File: src/rtl/cache_assoc_controller_pkg.sv
// Shared types, default geometry and tree-PLRU helpers for the set-associative cache controller.
package cache_assoc_pkg;
    localparam int STATE_WIDTH      = 2;
    localparam int TAG_WIDTH_DEF    = 20;
    localparam int SET_WIDTH_DEF    = 7;
    localparam int OFFSET_WIDTH_DEF = 5;
    localparam int NUM_WAYS_DEF     = 4;
    localparam int PLRU_MAX_BITS    = 7;

    typedef enum logic [STATE_WIDTH-1:0] {
        IDLE       = 2'd0,
        WRITE_BACK = 2'd1,
        REFILL     = 2'd2,
        REPLAY     = 2'd3
    } state_e;

    // Heap-ordered tree: node n has children 2n+1 / 2n+2; a 0 bit points the victim left.
    function automatic logic [2:0] plru_victim(input logic [PLRU_MAX_BITS-1:0] tree, input int levels);
        logic [2:0] node;
        logic [2:0] way;
        node = '0;
        way  = '0;
        for (int l = 0; l < 3; l++) begin
            if (l < levels) begin
                way  = {way[1:0], tree[node]};
                node = {node[1:0], 1'b0} + 3'd1 + {2'b00, tree[node]};
            end
        end
        return way;
    endfunction

    function automatic logic [PLRU_MAX_BITS-1:0] plru_update(input logic [PLRU_MAX_BITS-1:0] tree,
                                                             input logic [2:0] way, input int levels);
        logic [PLRU_MAX_BITS-1:0] t;
        logic [2:0] node;
        logic [2:0] w;
        t    = tree;
        node = '0;
        w    = way << (3 - levels);
        for (int l = 0; l < 3; l++) begin
            if (l < levels) begin
                t[node] = ~w[2];
                node    = {node[1:0], 1'b0} + 3'd1 + {2'b00, w[2]};
                w       = {w[1:0], 1'b0};
            end
        end
        return t;
    endfunction
endpackage

File: src/rtl/cache_assoc_controller_if.sv
// Word-beat memory handshake between the cache controller (master) and main memory (slave).
interface cache_assoc_controller_if;
    logic        mem_req;
    logic        mem_we;
    logic [31:0] mem_addr;
    logic        mem_ready;

    modport master (output mem_req, mem_we, mem_addr, input mem_ready);
    modport slave  (input mem_req, mem_we, mem_addr, output mem_ready);
endinterface

File: src/rtl/cache_assoc_controller_plru_table.sv
// Per-set tree-PLRU bits: synchronous update, combinational victim read. Absent when NUM_WAYS=1.
module cache_plru_table
    import cache_assoc_pkg::*;
#(
    parameter int SET_WIDTH = SET_WIDTH_DEF,
    parameter int NUM_WAYS  = NUM_WAYS_DEF
) (
    input  logic                 clk_i,
    input  logic                 rst_ni,
    input  logic [SET_WIDTH-1:0] set_i,
    input  logic                 upd_en_i,
    input  logic [2:0]           upd_way_i,
    output logic [2:0]           victim_o
);
    localparam int LEVELS = $clog2(NUM_WAYS);

    generate
        if (NUM_WAYS > 1) begin : g_plru
            localparam int TB = NUM_WAYS - 1;
            logic [TB-1:0]            tree_q [2**SET_WIDTH];
            logic [PLRU_MAX_BITS-1:0] tree_rd;

            assign tree_rd  = PLRU_MAX_BITS'(tree_q[set_i]);
            assign victim_o = plru_victim(tree_rd, LEVELS);

            always_ff @(posedge clk_i) begin
                if (!rst_ni) begin
                    for (int s = 0; s < 2**SET_WIDTH; s++) tree_q[s] <= '0;
                end else if (upd_en_i) begin
                    tree_q[set_i] <= TB'(plru_update(tree_rd, upd_way_i, LEVELS));
                end
            end
        end else begin : g_direct
            assign victim_o = '0;
        end
    endgenerate
endmodule

File: src/rtl/cache_assoc_controller.sv
// Write-back set-associative cache controller with per-word memory handshake.
// Optional hit/miss/write-back counters are built when CACHE_PERF_COUNTERS_EN is defined.
module cache_assoc_controller
    import cache_assoc_pkg::*;
#(
    parameter int TAG_WIDTH    = TAG_WIDTH_DEF,
    parameter int SET_WIDTH    = SET_WIDTH_DEF,
    parameter int OFFSET_WIDTH = OFFSET_WIDTH_DEF,
    parameter int NUM_WAYS     = NUM_WAYS_DEF
) (
    input  logic                    clk_i,
    input  logic                    rst_ni,
    input  logic                    en_i,
    input  logic                    write_en_i,
    input  logic [31:0]             addr_i,
    input  logic [NUM_WAYS-1:0]     hit_way_i,
    input  logic [NUM_WAYS-1:0]     dirty_way_i,
    input  logic [NUM_WAYS-1:0]     valid_way_i,
    input  logic [TAG_WIDTH-1:0]    victim_tag_i,
    output logic [NUM_WAYS-1:0]     way_sel_o,
    output logic                    line_write_en_o,
    output logic                    set_valid_o,
    output logic                    set_dirty_o,
    output logic [OFFSET_WIDTH-3:0] offset_line_o,
    output logic                    offset_sel_o,
    output logic                    stall_o,
    cache_assoc_controller_if.master mem,
    output logic [STATE_WIDTH-1:0]  state_o
`ifdef CACHE_PERF_COUNTERS_EN
    ,
    output logic [31:0]             hit_count_o,
    output logic [31:0]             miss_count_o,
    output logic [31:0]             wb_count_o
`endif
);
    localparam int LW = OFFSET_WIDTH - 2;

    state_e               state_q, state_d;
    logic [LW-1:0]        cnt_q, cnt_d;
    logic [NUM_WAYS-1:0]  victim_q, victim_d;
    logic [SET_WIDTH-1:0] index;
    logic [TAG_WIDTH-1:0] tag;
    logic [NUM_WAYS-1:0]  hit_oh, inv_oh, victim_oh;
    logic [2:0]           hit_idx, plru_idx;
    logic                 plru_upd;
    logic                 unused_addr;

    assign index       = addr_i[OFFSET_WIDTH +: SET_WIDTH];
    assign tag         = addr_i[OFFSET_WIDTH+SET_WIDTH +: TAG_WIDTH];
    assign unused_addr = ^addr_i[OFFSET_WIDTH-1:0];

    // Lowest set bit of hit vector, lowest clear bit of valid vector.
    assign hit_oh    = hit_way_i & (~hit_way_i + NUM_WAYS'(1));
    assign inv_oh    = ~valid_way_i & (valid_way_i + NUM_WAYS'(1));
    assign victim_oh = (&valid_way_i) ? (NUM_WAYS'(1) << plru_idx) : inv_oh;

    always_comb begin
        hit_idx = '0;
        for (int i = NUM_WAYS - 1; i >= 0; i--) begin
            if (hit_way_i[i]) hit_idx = 3'(i);
        end
    end

    cache_plru_table #(.SET_WIDTH(SET_WIDTH), .NUM_WAYS(NUM_WAYS)) u_plru (
        .clk_i     (clk_i),
        .rst_ni    (rst_ni),
        .set_i     (index),
        .upd_en_i  (plru_upd),
        .upd_way_i (hit_idx),
        .victim_o  (plru_idx)
    );

    always_ff @(posedge clk_i) begin
        if (!rst_ni) begin
            state_q  <= IDLE;
            cnt_q    <= '0;
            victim_q <= '0;
        end else begin
            state_q  <= state_d;
            cnt_q    <= cnt_d;
            victim_q <= victim_d;
        end
    end

    // Outputs are forced idle while reset is asserted so an aborted transfer issues no beat.
    always_comb begin
        state_d         = state_q;
        cnt_d           = cnt_q;
        victim_d        = victim_q;
        way_sel_o       = '0;
        line_write_en_o = 1'b0;
        set_valid_o     = 1'b0;
        set_dirty_o     = 1'b0;
        offset_line_o   = '0;
        offset_sel_o    = 1'b1;
        stall_o         = 1'b0;
        mem.mem_req     = 1'b0;
        mem.mem_we      = 1'b0;
        mem.mem_addr    = '0;
        plru_upd        = 1'b0;
        if (rst_ni) begin
            unique case (state_q)
                IDLE: begin
                    if (en_i) begin
                        if (|hit_way_i) begin
                            way_sel_o = hit_oh;
                            plru_upd  = 1'b1;
                            if (write_en_i) begin
                                line_write_en_o = 1'b1;
                                set_valid_o     = 1'b1;
                                set_dirty_o     = 1'b1;
                            end
                        end else begin
                            stall_o  = 1'b1;
                            victim_d = victim_oh;
                            cnt_d    = '0;
                            state_d  = (|(victim_oh & dirty_way_i)) ? WRITE_BACK : REFILL;
                        end
                    end
                end
                WRITE_BACK: begin
                    way_sel_o     = victim_q;
                    stall_o       = 1'b1;
                    offset_sel_o  = 1'b0;
                    offset_line_o = cnt_q;
                    mem.mem_req   = 1'b1;
                    mem.mem_we    = 1'b1;
                    mem.mem_addr  = 32'({victim_tag_i, index, cnt_q, 2'b00});
                    if (mem.mem_ready) begin
                        cnt_d = cnt_q + LW'(1);
                        if (&cnt_q) state_d = REFILL;
                    end
                end
                REFILL: begin
                    way_sel_o     = victim_q;
                    stall_o       = 1'b1;
                    offset_sel_o  = 1'b0;
                    offset_line_o = cnt_q;
                    mem.mem_req   = 1'b1;
                    mem.mem_addr  = 32'({tag, index, cnt_q, 2'b00});
                    if (mem.mem_ready) begin
                        line_write_en_o = 1'b1;
                        cnt_d           = cnt_q + LW'(1);
                        if (&cnt_q) begin
                            set_valid_o = 1'b1;
                            state_d     = REPLAY;
                        end
                    end
                end
                REPLAY: begin
                    way_sel_o = victim_q;
                    stall_o   = 1'b1;
                    state_d   = IDLE;
                end
                default: state_d = IDLE;
            endcase
        end
    end

    assign state_o = state_q;

`ifdef CACHE_PERF_COUNTERS_EN
    logic [31:0] hit_cnt_q, miss_cnt_q, wb_cnt_q;
    logic        replay_q;

    // replay_q marks the re-lookup cycle right after REPLAY, which is not a new hit.
    always_ff @(posedge clk_i) begin
        if (!rst_ni) begin
            hit_cnt_q  <= '0;
            miss_cnt_q <= '0;
            wb_cnt_q   <= '0;
            replay_q   <= 1'b0;
        end else begin
            replay_q <= (state_q == REPLAY);
            if (state_q == IDLE && en_i && (|hit_way_i) && !replay_q && !(&hit_cnt_q))
                hit_cnt_q <= hit_cnt_q + 32'd1;
            if (state_q == IDLE && state_d != IDLE && !(&miss_cnt_q))
                miss_cnt_q <= miss_cnt_q + 32'd1;
            if (state_q == IDLE && state_d == WRITE_BACK && !(&wb_cnt_q))
                wb_cnt_q <= wb_cnt_q + 32'd1;
        end
    end

    assign hit_count_o  = hit_cnt_q;
    assign miss_count_o = miss_cnt_q;
    assign wb_count_o   = wb_cnt_q;
`endif
endmodule

File: src/flat_wrapper.sv
// flat-port wrapper written by rule: the top's interface ports become plain ports
module cache_assoc_controller_flat import cache_assoc_pkg::*;
#(
    parameter int TAG_WIDTH    = TAG_WIDTH_DEF,
    parameter int SET_WIDTH    = SET_WIDTH_DEF,
    parameter int OFFSET_WIDTH = OFFSET_WIDTH_DEF,
    parameter int NUM_WAYS     = NUM_WAYS_DEF
)
  (clk_i, rst_ni, en_i, write_en_i, addr_i, hit_way_i, dirty_way_i, valid_way_i, victim_tag_i, way_sel_o, line_write_en_o, set_valid_o, set_dirty_o, offset_line_o, offset_sel_o, stall_o, state_o, mem_mem_req, mem_mem_we, mem_mem_addr, mem_mem_ready);
  cache_assoc_controller_if mem_i ();
  input  logic clk_i;
  input  logic rst_ni;
  input  logic en_i;
  input  logic write_en_i;
  input  logic [31:0] addr_i;
  input  logic [NUM_WAYS-1:0] hit_way_i;
  input  logic [NUM_WAYS-1:0] dirty_way_i;
  input  logic [NUM_WAYS-1:0] valid_way_i;
  input  logic [TAG_WIDTH-1:0] victim_tag_i;
  output logic [NUM_WAYS-1:0] way_sel_o;
  output logic line_write_en_o;
  output logic set_valid_o;
  output logic set_dirty_o;
  output logic [OFFSET_WIDTH-3:0] offset_line_o;
  output logic offset_sel_o;
  output logic stall_o;
  output logic [STATE_WIDTH-1:0] state_o;
  output wire logic [$bits(mem_i.mem_req)-1:0] mem_mem_req;
  output wire logic [$bits(mem_i.mem_we)-1:0] mem_mem_we;
  output wire logic [$bits(mem_i.mem_addr)-1:0] mem_mem_addr;
  input wire logic [$bits(mem_i.mem_ready)-1:0] mem_mem_ready;
  assign mem_mem_req = mem_i.mem_req;
  assign mem_mem_we = mem_i.mem_we;
  assign mem_mem_addr = mem_i.mem_addr;
  assign mem_i.mem_ready = mem_mem_ready;
  cache_assoc_controller #(.TAG_WIDTH(TAG_WIDTH), .SET_WIDTH(SET_WIDTH), .OFFSET_WIDTH(OFFSET_WIDTH), .NUM_WAYS(NUM_WAYS)) u_core (.clk_i(clk_i), .rst_ni(rst_ni), .en_i(en_i), .write_en_i(write_en_i), .addr_i(addr_i), .hit_way_i(hit_way_i), .dirty_way_i(dirty_way_i), .valid_way_i(valid_way_i), .victim_tag_i(victim_tag_i), .way_sel_o(way_sel_o), .line_write_en_o(line_write_en_o), .set_valid_o(set_valid_o), .set_dirty_o(set_dirty_o), .offset_line_o(offset_line_o), .offset_sel_o(offset_sel_o), .stall_o(stall_o), .mem(mem_i), .state_o(state_o));
endmodule
File: config.mk
export PLATFORM = asap7
export DESIGN_NAME = cache_assoc_controller_flat
export DESIGN_NICKNAME = d
export VERILOG_FILES = /design/src/rtl/cache_assoc_controller_pkg.sv /design/src/rtl/cache_assoc_controller_if.sv /design/src/rtl/cache_assoc_controller_plru_table.sv /design/src/rtl/cache_assoc_controller.sv /design/src/flat_wrapper.sv
export SDC_FILE = /design/constraint.sdc
export NUM_CORES = 1
export LEC_CHECK = 0
export BUFFER_PORTS_ARGS = -buffer_cell BUFx2_ASAP7_75t_R
export CORE_MARGIN = 1
export CORE_UTILIZATION = 58
export CORNER = BC
export CTS_CLUSTER_DIAMETER = 25
export DETAILED_ROUTE_END_ITERATION = 10
export PLACE_DENSITY = 0.85
export SLEW_MARGIN = 40
export SYNTH_ARGS = -nofsm -noshare
export SYNTH_HDL_FRONTEND = slang
export SYNTH_HIERARCHICAL = 1
export SYNTH_MINIMUM_KEEP_SIZE = 0
export SYNTH_SLANG_ARGS = --single-unit
File: constraint.sdc
# times in ps, capacitances in fF
create_clock -name clk_i -period 550 [get_ports clk_i]
set_input_delay 55 -clock clk_i [delete_from_list [all_inputs] [get_ports clk_i]]
set_output_delay 55 -clock clk_i [all_outputs]
set_load 1 [all_outputs]
# Yosys cells after proc, flatten, opt, wreduce, memory -nomap -nowiden
# Memory sizes are Yosys's and may differ from the RTL's.
# Cells that the tools add are included.
dict set report totals {
  ff_bits 9
  ram_bits 384
  input_bits 69
  output_inout_bits 48
  memories 1
}
# name words word_bits read_ports rd_clocked_by_memory_dff wr line_no
set mem_list {}
lappend mem_list {u_core.u_plru.g_plru.tree_q 128 3 1 0 128 cache_assoc_controller_plru_table.sv:20} ;# logic [TB-1:0] tree_q [2**SET_WIDTH];
dict set report classes {
  addsub 5
  order_cmp 3
  n_eq_ne 10
  shift 1
  mux 63
  n_bitwise 8
  n_reduce_logical 13
}
# cell count
set ops {}
lappend ops {{$pmux W32 S2} 1}
lappend ops {{$mux W32} 1}
lappend ops {{$mux W1} 30}
lappend ops {{$mux W2} 11}
lappend ops {{$mux W3} 6}
lappend ops {{$mux W4} 4}
lappend ops {{$and A4 B4 Y4} 3}
lappend ops {{$add A4 B1 Y4 const B} 2}
lappend ops {{$lt A2 B4 Y1 const B} 2}
lappend ops {{$ne A2 B2 Y1 const B} 4}
lappend ops {{$not A4 Y4} 2}
lappend ops {{$pmux W2 S4} 1}
lappend ops {{$pmux W4 S2} 1}
lappend ops {{$reduce_and A4 Y1} 2}
lappend ops {{$reduce_or A4 Y1} 2}
lappend ops {{$bwmux W7} 1}
lappend ops {{$mux W7} 1}
lappend ops {{$ne A2 B1 Y1 const B} 3}
lappend ops {{$pmux W1 S2} 3}
lappend ops {{$pmux W3 S2} 1}
lappend ops {{$reduce_and A3 Y1} 2}
lappend ops {{$reduce_and A6 Y1} 1}
lappend ops {{$reduce_or A3 Y1} 2}
lappend ops {{$add A1 B1 Y2 const A} 2}
lappend ops {{12 further kinds} 15}

# Logic depth before layout (Yosys ltp)
# Gate-level depths: netlist of the first run.
# An unclocked memory read counts as a cell.
dict set report depth {
  depth_word 12
  ltp_mapped 18
  ltp_nobuf 13
}

# By module
# The synthesis of the first run kept the hierarchy.
# module n_inst cells_per_inst area_each_um2 seq_area_each_um2
set modules_own_cells {}
lappend modules_own_cells {cache_plru_table 1 2454 289.734 111.974}
lappend modules_own_cells {cache_assoc_controller 1 152 16.373 2.624}

# Worst setup path before layout of the first run
# OpenSTA, ideal clock, no wires.
dict set report synth_timing {
  path_type {input to register}
  from {input addr_i[5]}
  to {register u_core.victim_q[2]}
  setup_ps 15.1
  arrival_time_ps 383.0
  required_ps 534.9
  slack_ps 151.9
  path_stages 17
  path_buffers 6
  path_cell_list {BUFx6f > BUFx12f > BUFx4f > BUFx4f > BUFx3 > NAND2x1 > BUFx3 > OAI22x1 > OR4x1 > OA211x2 > OA21x2 > OR4x1 > OA21x2 > OR4x1 > NAND2x1 > AND4x1 > OA21x2}
}
dict set report synth_via {
  elab_chain_cells 6
}
# item line_no
set synth_lines {}
lappend synth_lines {{from (decl)} flat_wrapper.sv:15} ;# input logic [31:0] addr_i;
lappend synth_lines {{$mem_v2 Z128 W3 (*)} -}
lappend synth_lines {{$add A1 B1 Y2} cache_assoc_controller_pkg.sv:26} ;# node = {node[1:0], 1'b0} + 3'd1 + {2'b00, tree[node]};
lappend synth_lines {{$bmux W1 S3 (*)} -}
lappend synth_lines {{$mux W1 (*)} -}
lappend synth_lines {{via u_core.plru_idx[0]} cache_assoc_controller.sv:44} ;# logic [2:0] hit_idx, plru_idx;
lappend synth_lines {{$shl A1 B2 Y4 (*)} cache_assoc_controller.sv:55} ;# assign victim_oh = (&valid_way_i) ? (NUM_WAYS'(1) << plru_idx) : inv_oh;
lappend synth_lines {{$mux W4 (*)} cache_assoc_controller.sv:55}
lappend synth_lines {{to (signal assigned)} cache_assoc_controller.sv:81} ;# victim_q <= victim_d;
lappend synth_lines {{to (decl)} cache_assoc_controller.sv:40} ;# logic [NUM_WAYS-1:0] victim_q, victim_d;
# The timed path passes the listed nets; every way through them passes the cells marked *. The select of a mux whose other input is x is not followed.
# A chain may end at the register's enable or synchronous reset.

# Worst setup path after layout of the first run
dict set report layout_timing {
  from {input addr_i[6]}
  to {register u_core.state_q[1], in the netlist u_core/state_o[1]}
}
dict set report layout_via {
  elab_chain_cells 12
}
# item line_no
set layout_lines {}
lappend layout_lines {{$mem_v2 Z128 W3 (*)} -}
lappend layout_lines {{$add A1 B1 Y2} cache_assoc_controller_pkg.sv:26}
lappend layout_lines {{$bmux W1 S3 (*)} -}
lappend layout_lines {{$mux W1 (*)} -}
lappend layout_lines {{via u_core.plru_idx[0]} cache_assoc_controller.sv:44}
lappend layout_lines {{$shl A1 B2 Y4 (*)} cache_assoc_controller.sv:55}
lappend layout_lines {{$mux W4 (*)} cache_assoc_controller.sv:55}
lappend layout_lines {{$and A4 B4 Y4 (*)} cache_assoc_controller.sv:117} ;# state_d = (|(victim_oh & dirty_way_i)) ? WRITE_BACK : REFILL;
lappend layout_lines {{$reduce_or A4 Y1 (*)} cache_assoc_controller.sv:117}
lappend layout_lines {{$mux W2 (*)} cache_assoc_controller.sv:117}
lappend layout_lines {{$mux W2 (*)} cache_assoc_controller.sv:105} ;# if (|hit_way_i) begin
lappend layout_lines {{$mux W2 (*)} cache_assoc_controller.sv:104} ;# if (en_i) begin
lappend layout_lines {{$pmux W2 S4 (*)} cache_assoc_controller.sv:102} ;# unique case (state_q)
lappend layout_lines {{to (signal assigned)} cache_assoc_controller.sv:79} ;# state_q <= state_d;
lappend layout_lines {{to (decl)} cache_assoc_controller.sv:38} ;# state_e state_q, state_d;
# Marks and branches as above.

==> results of run 1 <==
-- cell usage in the layout (no fill, tap or decap), types with 16 or more instances in the layout --
master	count
AO33x2	16
DFFHQNx1	393
NAND2x1	237
AND2x2	124
AO22x1	23
OA21x2	18
OR2x2	34
INVx1	323
BUFx16f	21
BUFx6f	16
OA211x2	136
OAI22x1	33
BUFx3	27
OR4x1	17
AND3x1	332
AO32x1	17
NOR2x1	60
AO21x1	305
OR3x1	182
BUFx2	109
OAI21x1	97
-- area by class of cell --
cell class / count / area, um^2
fillers: 2555 / 202
clock buffers: 33 / 9.27
inverters: 325 / 14.2
well taps: 168 / 4.90
multi-input cells: 1674 / 161
clock inverters: 4 / 0.350
repair buffers: 154 / 13.6
flip-flops and latches: 393 / 115
tie cells: 3 / 0.131
-- kinds of logic after synthesis --
kind of cell | after synthesis
and+or+nand+nor | 1007
AOI/OAI and AO/OA | 666
buffers and inverters | 537
DFF | 393
other | 2
xor gates and xnor gates | 1
-- metal layers --
layer / up-vias / track usage (%) / part of all wire (%) / wire (um)
M3: 2236 / 29.9 / 50 / 3760
M2: 12800 / 33.1 / 32 / 2390
M1: 8776 / - / - / -
M5: 0 / 2.51 / 2.9 / 222
M6: 0 / 0 / 0 / 0
M7: - / 0 / 0 / 0
M4: 211 / 3.20 / 16 / 1210
-- power by group through the flow --
stage	combinational, uW	clock (uW)	sequential, uW
after floorplan	282	0	1130
after global placement	335	0	1130
after detailed placement	339	0	1130
after CTS	341	870	1100
after global routing	358	896	1090
final	349	874	1090
-- critical path, delay by kind of cell --
family                 cells  cell delay [ps]
AND/OR/NAND/NOR            5              193
buffers and inverters      2               79
AO/OA/AOI/OAI              6              120
-- registers in the layout, indices dropped and copies added, names as in the netlist --
register and flops:
u_core/u_plru/g_plru.tree_q 384, u_core/cnt_q 3, u_core/victim_q 4, u_core/state_o 2
-- metrics by stage --
step,instances,setup slack (ps)
detailed placement,2714,84.2
global placement,2707,87.8
finish,2754,149
global route,2754,145
floorplan,2607,152
CTS,2751,158
-- worst max-delay path by stage --
stage / from / end / slack, ps / depth (start not counted)
floorplan: addr_i[5] / u_core/victim_q[2]$_SDFFE_PN0P_ / 152 / 17
global placement: addr_i[6] / u_core/victim_q[2]$_SDFFE_PN0P_ / 88 / 13
detailed placement: addr_i[6] / u_core/victim_q[2]$_SDFFE_PN0P_ / 84 / 13
CTS: addr_i[6] / u_core/state_o[1]$_SDFFE_PN0P_ / 158 / 13
global route: addr_i[6] / u_core/state_o[1]$_SDFFE_PN0P_ / 145 / 13
finish: addr_i[6] / u_core/state_o[1]$_SDFFE_PN0P_ / 149 / 13
==> metrics.yaml, run 1 <==
synth:
  ys.flop_type: "DFFHQNx1"
  synthAdderAreaFrac_pct: 0
  synth_compound_area_share_pct: 23.3
  yosysMostFrequentCell: "DFFHQNx1"
  synth_comb_area_leader: "simple AND/OR/NAND/NOR gates"
  synth_async_sr_flop_share_pct: 0
  ys_warn_count: 34
  synthTopCellsByArea: "DFFHQNx1 (37%), AND3x1 (9.5%), AO21x1 (8.8%)"
  ys_seq_area_share_pct: 37.4
  synth_cell_types: 43
  syn_avg_cell_area_um2: 0.117
  syn_inst: 2606
  synthSimpleGateAreaFrac_pct: 29.1
  synth_top_cell_by_area: "DFFHQNx1"
  synthXorXnorAreaFrac_pct: 0.0524
  ys_ff_latch: 393
  synth.top_cells.by_count: "DFFHQNx1 (393), AND3x1 (332), INVx1 (324), AO21x1 (307), NAND2x1 (237)"
  synth_top_area_share_pct: 37.4
  syn_area_um2: 306
power_and_ir_drop:
  switching_power_uw: 618
  power_uw: 2320
  peakVddDrop_mv: 3.13
  power_frac_seq_pct: 47.2
  power_frac_comb_pct: 15.1
  pwr-share-clk_pct: 37.7
  leakage_uw: 0.221
  switching_share_pct: 26.7
  powerDensity_nw_per_um2: 7300
  p_int_uw: 1700
place:
  place_area_um2: 307
  gp_congestion: 0.617
  numPortBuffers: 109
  dp_hpwl_mm: 4.91
floorplanning:
  rows: 84
  die_h_um: 25.0
  die_w_um: 25.0
  ios: 117
  coreArea_um2: 519
  start_util_pct: 58.9
  die_area_um2: 624
global_routing:
  grt_max_degree: 116
  grt_pass1_vias: 21400
  overflow: 0
  grt_pass1_wl_mm: 11.4
  grtUsageTotal_pct: 14.2
cts:
  cts_htree_levels: 1
  cts_sinks: 393
  cts_buffers: 21
  clkTransAtPathRegs_ps: 17
  cts_tree: "built"
  clock_path_buffers: 3
  hold_buffers: 0
  cts_resized: 0
  clkLatencyLatePin_ps: 73
  ctsRootBufferMaster: "BUFx8"
  cts_setup_buffers: 0
timing:
  holdWs_ps: 13.4
  hold_viol: 0
  setup_viol: 0
  period_needed_ps: 401
  final_max_slew_viol_count: 0
  rsz0062_at_grt: "false"
  setup_tns_ps: 0
  fin_crit_sh_pct: 72.8
  slew-limit-headroom_pct: 41.3
  tightestPinTransition_ps: 188
  fin_skew_ps: 9.44
  fmax_mhz: 2500
finish:
  fin_util_pct: 61.2
  nNetsFinal: 2641
  diodes: 0
  final_area_um2: 318
  drive_above_1_share_pct: 20.9
  syn2layout_area_growth_pct: 3.75
hold_path:
  worstHoldStart: "valid_way_i[1]"
  holdPathEnd: "u_core/victim_q[2]$_SDFFE_PN0P_"
  whs_path_depth: 3
  hold_path_class: "in -> reg"
critical_path:
  crit_fanout: 36
  critPathSlowestCell: "OR3x1"
  worstSetupPathType: "in -> reg"
  path_cells: "BUFx2 > INVx2 > OR3x1 > OAI22x1 > OR5x1 > AO21x1 > AO32x1 > OR4x1 > OA21x2 > OR5x1 > AO21x1 > AND3x1 > AO21x2"
  reg2regPathDepth: 9
  r2r_end: "u_core/u_plru/g_plru.tree_q[76][0]$_SDFFCE_PN0P_"
  r2r_slack_ps: 184
  critPathLaunchType: "primary input"
  cp.required_ps: 616
  crit-reg2reg-launch: "u_core/state_o[0]$_SDFFE_PN0P_"
  crit_path_max_incr_delay_ps: 79
  critPathCaptureType: "flip-flop"
  arrival_ps: 466
route:
  route.detailed.drc: 0
  postRouteWirelength_mm: 7.57
  first_iter_violations: 726
  final_antenna_net_count: 0
  detail_route.vias_per_cell: 8.73
  routedWlPerCell_um: 2.75
  dr_total_vias: 24000
  first_pass_iters: 5
outcome:
  status: "finished clean"
job:
  max_cap_violations: 0
Note: power is estimated with default switching activity, not from simulation.
==> run 2, diff against run 1 <==
==> constraint.sdc (replaced) <==
# times in ps, capacitances in fF
create_clock -name clk_i -period 400 [get_ports clk_i]
set_input_delay 40 -clock clk_i [delete_from_list [all_inputs] [get_ports clk_i]]
set_output_delay 40 -clock clk_i [all_outputs]
set_load 1 [all_outputs]
==> run 2 against run 1 <==
Compared with the run above: sequential share of layout area fell by 0.54 points; utilization grew 0.92 points; die area unchanged; critical path depth decreased by 4.
==> metrics.yaml, run 2 (synthesis gave the netlist of run 1 again) <==
outcome:
  status: "finished clean"
timing:
  setup_tns_ps: 0
  fin_crit_sh_pct: 84.4
  final_max_slew_viol_count: 0
  setup_viol: 0
  tightestPinTransition_ps: 159
  period_needed_ps: 338
  fmax_mhz: 2960
  setup_slack_ps: 62.3
  fin_skew_ps: 9.32
  slew-limit-headroom_pct: 50.2
  rsz0062_at_grt: "false"
  hold_viol: 0
route:
  postRouteWirelength_mm: 7.56
  final_antenna_net_count: 0
  routedWlPerCell_um: 2.70
  dr_total_vias: 24100
  first_iter_violations: 670
  first_pass_iters: 4
  route.detailed.drc: 0
  detail_route.vias_per_cell: 8.59
cts:
  cts_tree: "built"
  cts_htree_levels: 1
  cts_sinks: 393
  clock_path_buffers: 3
  clkLatencyLatePin_ps: 73
  clkTransAtPathRegs_ps: 13
  cts_resized: 0
  cts_buffers: 21
  ctsRootBufferMaster: "BUFx8"
critical_path:
  arrival_ps: 402
  crit-reg2reg-launch: "u_core/state_o[0]$_SDFFE_PN0P_"
  r2r_slack_ps: 62
  cp.required_ps: 464
  crit_fanout: 14
  r2r_end: "u_core/u_plru/g_plru.tree_q[76][0]$_SDFFCE_PN0P_"
  critPathLaunchType: "flip-flop"
  reg2regPathDepth: 9
  critPathCaptureType: "flip-flop"
  worstSetupPathType: "reg -> reg"
place:
  place_ws_ps: 18.7
  numPortBuffers: 109
  dp_hpwl_mm: 5.06
  dp.cells: 2758
  gp_congestion: 0.633
power_and_ir_drop:
  powerDensity_nw_per_um2: 9730
  power_uw: 3140
  peakVddDrop_mv: 5.29
  leakage_uw: 0.226
finish:
  nNetsFinal: 2687
  layout_common_cells: "DFFHQNx1 (393), AND3x1 (332), INVx1 (323), AO21x1 (305), NAND2x1 (237)"
  stdcell_count: 2800
  largest_reg_flops: 384
  syn2layout_area_growth_pct: 5.32
  final_common_cell: "DFFHQNx1"
  drive_above_1_share_pct: 22.2
  largestRegisters: "u_core/u_plru/g_plru.tree_q: 384 flops, u_core/victim_q: 4 flops, u_core/cnt_q: 3 flops"
  diodes: 0
  top_register: "u_core/u_plru/g_plru.tree_q"
global_routing:
  overflow: 0
  grt_pass1_vias: 21800
  grt_max_degree: 125
  grtUsageTotal_pct: 14.3
  grt_pass1_wl_mm: 11.4
floorplanning:
  rows: 84
  coreArea_um2: 519
  die_h_um: 25.0
  start_util_pct: 58.9
  die_w_um: 25.0
  die_area_um2: 624
  ios: 117
hold_path:
  whs_path_depth: 2
  worstHoldStart: "rst_ni"
  holdPathEnd: "u_core/cnt_q[2]$_SDFFE_PN0P_"
  hold_path_class: "in -> reg"
job:
  max_cap_violations: 0
[run 2: worst max-delay path by stage]
| stage | startpoint | cells after the start | slack [ps] | end |
|---|---|---|---|---|
| after global routing | u_core/state_o[0]$_SDFFE_PN0P_ | 9 | 56 | u_core/u_plru/g_plru.tree_q[76][0]$_SDFFCE_PN0P_ |
| final | u_core/state_o[0]$_SDFFE_PN0P_ | 9 | 62 | u_core/u_plru/g_plru.tree_q[76][0]$_SDFFCE_PN0P_ |
| after detailed placement | addr_i[6] | 15 | 19 | u_core/victim_q[2]$_SDFFE_PN0P_ |
| after CTS | u_core/state_o[0]$_SDFFE_PN0P_ | 9 | 67 | u_core/u_plru/g_plru.tree_q[76][0]$_SDFFCE_PN0P_ |
| after floorplan | addr_i[5] | 17 | 17 | u_core/victim_q[2]$_SDFFE_PN0P_ |
| after global placement | addr_i[6] | 15 | 19 | u_core/victim_q[2]$_SDFFE_PN0P_ |
[run 2: worst max-delay path: stages (launching register included)]
cell	delay (ps)
DFFHQNx1	58
AND2x4	26
AND4x2	37
NAND2x1	35
OR4x1	36
INVx1	38
BUFx3	36
AND3x1	26
OR3x1	17
OAI21x1	8
[run 2: report_power, final]
part	leakage (uW)	internal [uW]	switching, uW
Combinational	0.152	190	300
Sequential	0.0649	1490	11.7
Clock	0.00873	596	547
Total	0.226	2280	859
[run 2: what timing repair did]
| action | 4_1_cts | 5_1_grt |
|---|---|---|
| hold buffers | 3 | 0 |
| setup buffers | 0 | 0 |
| hold endpoints to repair | 2 | 0 |
[run 2: routing by layer]
layer	GRT usage [%]	up-vias	wire, um
M5	2.87	2	237
M1	-	8868	-
M3	30.4	2205	3760
M6	0	0	3
M7	0	-	0
M4	3.92	217	1170
M2	31.9	12800	2380
[run 2: final cells by class]
type	count	area (um^2)
clock inverter	5	0.802
tie	3	0.131
multi-input combinational	1674	161
timing repair buffer	200	18.9
clock buffer	32	8.31
fill	2496	197
inverter	325	14.2
sequential	393	115
tap	168	4.90
[run 2: metrics by stage]
| stage | hold slack, ps | instance area (um^2) | utilization, % |
|---|---|---|---|
| after floorplan | 40.5 | 306 | - |
| after global placement | 41.9 | 312 | 60.2 |
| after detailed placement | 42.4 | 312 | 60.2 |
| after CTS | 1.30 | 322 | 62.0 |
| after global routing | 1.00 | 322 | 62.1 |
| final | 2.52 | 322 | 62.1 |
==> run 3, diff against run 2 <==
--- a/config.mk
+++ b/config.mk
@@ -7,11 +7,11 @@
 export LEC_CHECK = 0
 export BUFFER_PORTS_ARGS = -buffer_cell BUFx2_ASAP7_75t_R
 export CORE_MARGIN = 1
-export CORE_UTILIZATION = 58
+export CORE_UTILIZATION = 56
 export CORNER = BC
 export CTS_CLUSTER_DIAMETER = 25
 export DETAILED_ROUTE_END_ITERATION = 10
-export PLACE_DENSITY = 0.85
+export PLACE_DENSITY = 0.86
 export SLEW_MARGIN = 40
 export SYNTH_ARGS = -nofsm -noshare
 export SYNTH_HDL_FRONTEND = slang
==> constraint.sdc (replaced) <==
# times in ps, capacitances in fF
create_clock -name clk_i -period 303 [get_ports clk_i]
set_input_delay 30.3 -clock clk_i [delete_from_list [all_inputs] [get_ports clk_i]]
set_output_delay 30.3 -clock clk_i [all_outputs]
set_load 1 [all_outputs]
==> run 3 against run 2 <==
Compared with the run above: register-to-register slack got worse by 79 ps; the flow now finishes with violations (setup timing); critical path type is now in -> reg; sequential cell count did not move; critical path depth rose by 4; routed wire length rose by 5.3%; largest cell class unchanged; count of clock-buffer cells in the layout rose by 1; combinational power rose by 46%; global-route usage rose by 0.073 points; final cell count rose by 3.6%; die area rose by 3.3%; clock power rose by 44%; utilization fell by 0.63 points.
==> metrics.yaml, run 3 (synthesis gave the netlist of run 1 again) <==
outcome:
  status: "finished, violations left"
  violations: "setup timing"
route:
  wl_m2_mm: 2.39
  routedWlPerCell_um: 2.75
  wl_m4_mm: 1.28
  first_pass_iters: 4
  detail_route.vias_per_cell: 8.52
  postRouteWirelength_mm: 7.96
  first_iter_violations: 823
  route.detailed.drc: 0
  final_antenna_net_count: 0
  m3_length_mm: 4.03
  dr_total_vias: 24700
floorplanning:
  rows: 86
  die_w_um: 25.4
  coreArea_um2: 542
  start_util_pct: 56.5
  ios: 117
  die_area_um2: 644
  die_h_um: 25.4
timing:
  tightestPinTransition_ps: 203
  fin_skew_ps: 9.59
  setup_viol: 21
  slew-limit-headroom_pct: 36.4
  hold_viol: 0
  fmax_mhz: 3100
  fin_crit_sh_pct: 107
  holdWs_ps: 6.13
  setup_tns_ps: -95.4
  rsz0062_at_grt: "true"
  period_needed_ps: 323
  setup_slack_ps: -19.7
  final_max_slew_viol_count: 0
hold_path:
  whs_path_depth: 5
  hold_path_class: "in -> reg"
finish:
  largestRegisters: "u_core/u_plru/g_plru.tree_q: 384 flops, u_core/victim_q: 4 flops, u_core/cnt_q: 3 flops"
  fin_util_pct: 61.5
  final_area_um2: 333
  layout_common_cells: "DFFHQNx1 (393), AND3x1 (332), INVx1 (322), AO21x1 (305), NAND2x1 (235)"
  final_common_cell: "DFFHQNx1"
  drive_above_1_share_pct: 25.1
  syn2layout_area_growth_pct: 8.74
  diodes: 0
  fillers: 2482
  largest_reg_flops: 384
  nNetsFinal: 2782
  top_register: "u_core/u_plru/g_plru.tree_q"
global_routing:
  grt_pass1_wl_mm: 11.9
  grt_pass1_vias: 22500
  use_m2_pct: 30.8
  m4_usage_pct: 4.36
  busiest_layer: "M3"
  grt_max_degree: 118
  grt_use_m3_pct: 31.1
  grtUsageTotal_pct: 14.3
  overflow: 0
cts:
  cts_buffers: 21
  cts_htree_levels: 1
  cts_sinks: 393
  clkLatencyLatePin_ps: 73
  ctsRootBufferMaster: "BUFx8"
  clkTransAtPathRegs_ps: 16
  cts_tree: "built"
  clock_path_buffers: 3
critical_path:
  cp.required_ps: 368
  arrival_ps: 388
  crit_fanout: 40
  worstSetupPathType: "in -> reg"
  reg2regPathDepth: 12
  critPathCaptureType: "flip-flop"
  critPathLaunchType: "primary input"
power_and_ir_drop:
  powerDensity_nw_per_um2: 13000
  power_uw: 4340
  peakVddDrop_mv: 5.70
  leakage_uw: 0.236
place:
  numPortBuffers: 109
  place_area_um2: 321
  dp_hpwl_mm: 5.58
  gp_congestion: 0.643
job:
  max_cap_violations: 0
## run 3: changes by cell type in the layout (fill, tap and decap cells not counted), sizes merged
cell     previous run  this run
BUF               232       328
CKINVDC             1         0
INV               329       330
## run 3: layout make-up
cell class                      instances  area [um^2]  share of cell area [%]
Multi-Input combinational cell       1674          161                    48.3
Inverter                              325         14.3                    4.28
Clock buffer                           33         9.61                    2.89
Timing Repair Buffer                  295         27.9                    8.39
Tie cell                                3        0.131                  0.0394
Clock inverter                          5        0.525                   0.158
Sequential cell                       393          115                    34.4
Tap cell                              172         5.02                    1.51
## run 3: final timing paths
check                                              startpoint                              end  slack, ps
max                                                 addr_i[6]   u_core/state_o[1]$_SDFFE_PN0P_        -20
min                                            valid_way_i[3]  u_core/victim_q[3]$_SDFFE_PN0P_          6
max reg2reg  u_core/u_plru/g_plru.tree_q[95][1]$_SDFFCE_PN0P_   u_core/state_o[1]$_SDFFE_PN0P_        -17
min reg2reg                   u_core/victim_q[0]$_SDFFE_PN0P_  u_core/victim_q[0]$_SDFFE_PN0P_         44
## run 3: per-layer routing
layer | up-vias | share of wire [%]
M7 | - | 0
M1 | 9059 | -
M3 | 2335 | 51
M6 | 0 | 0.075
M4 | 205 | 16
M5 | 4 | 3.2
M2 | 13100 | 30
## run 3: critical path, cell delays in order
cell and delay [ps]:
BUFx2 19, BUFx24 24, OA211x2 54, OR3x1 21, AO33x2 28, OA21x2 19
OR4x1 28, OR4x1 27, OA21x2 18, OR5x1 36, AO21x1 17, AND3x1 14
AO21x2 18
## run 3: power breakdown
| group | switching, uW | internal [uW] |
|---|---|---|
| sequential | 9.38 | 1970 |
| clock | 726 | 917 |
| combinational | 421 | 292 |
| total | 1160 | 3180 |
## run 3: repair_timing
| item | 4_1_cts | 5_1_grt |
|---|---|---|
| hold buffers | 13 | 0 |
| setup buffers | 0 | 0 |
| hold endpoints to repair | 10 | 0 |
| gates resized for setup | 0 | 0 |
| pin swaps | 4 | 8 |
| endpoints found under the setup margin | 3 | 4 |
## run 3: per-stage QoR
step,cells,worst slack [ps]
final,2900,-19.7
after global placement,2847,-59.9
after detailed placement,2847,-63.1
after floorplan,2607,-44.1
after global routing,2900,-17.6
after CTS,2898,-9.88
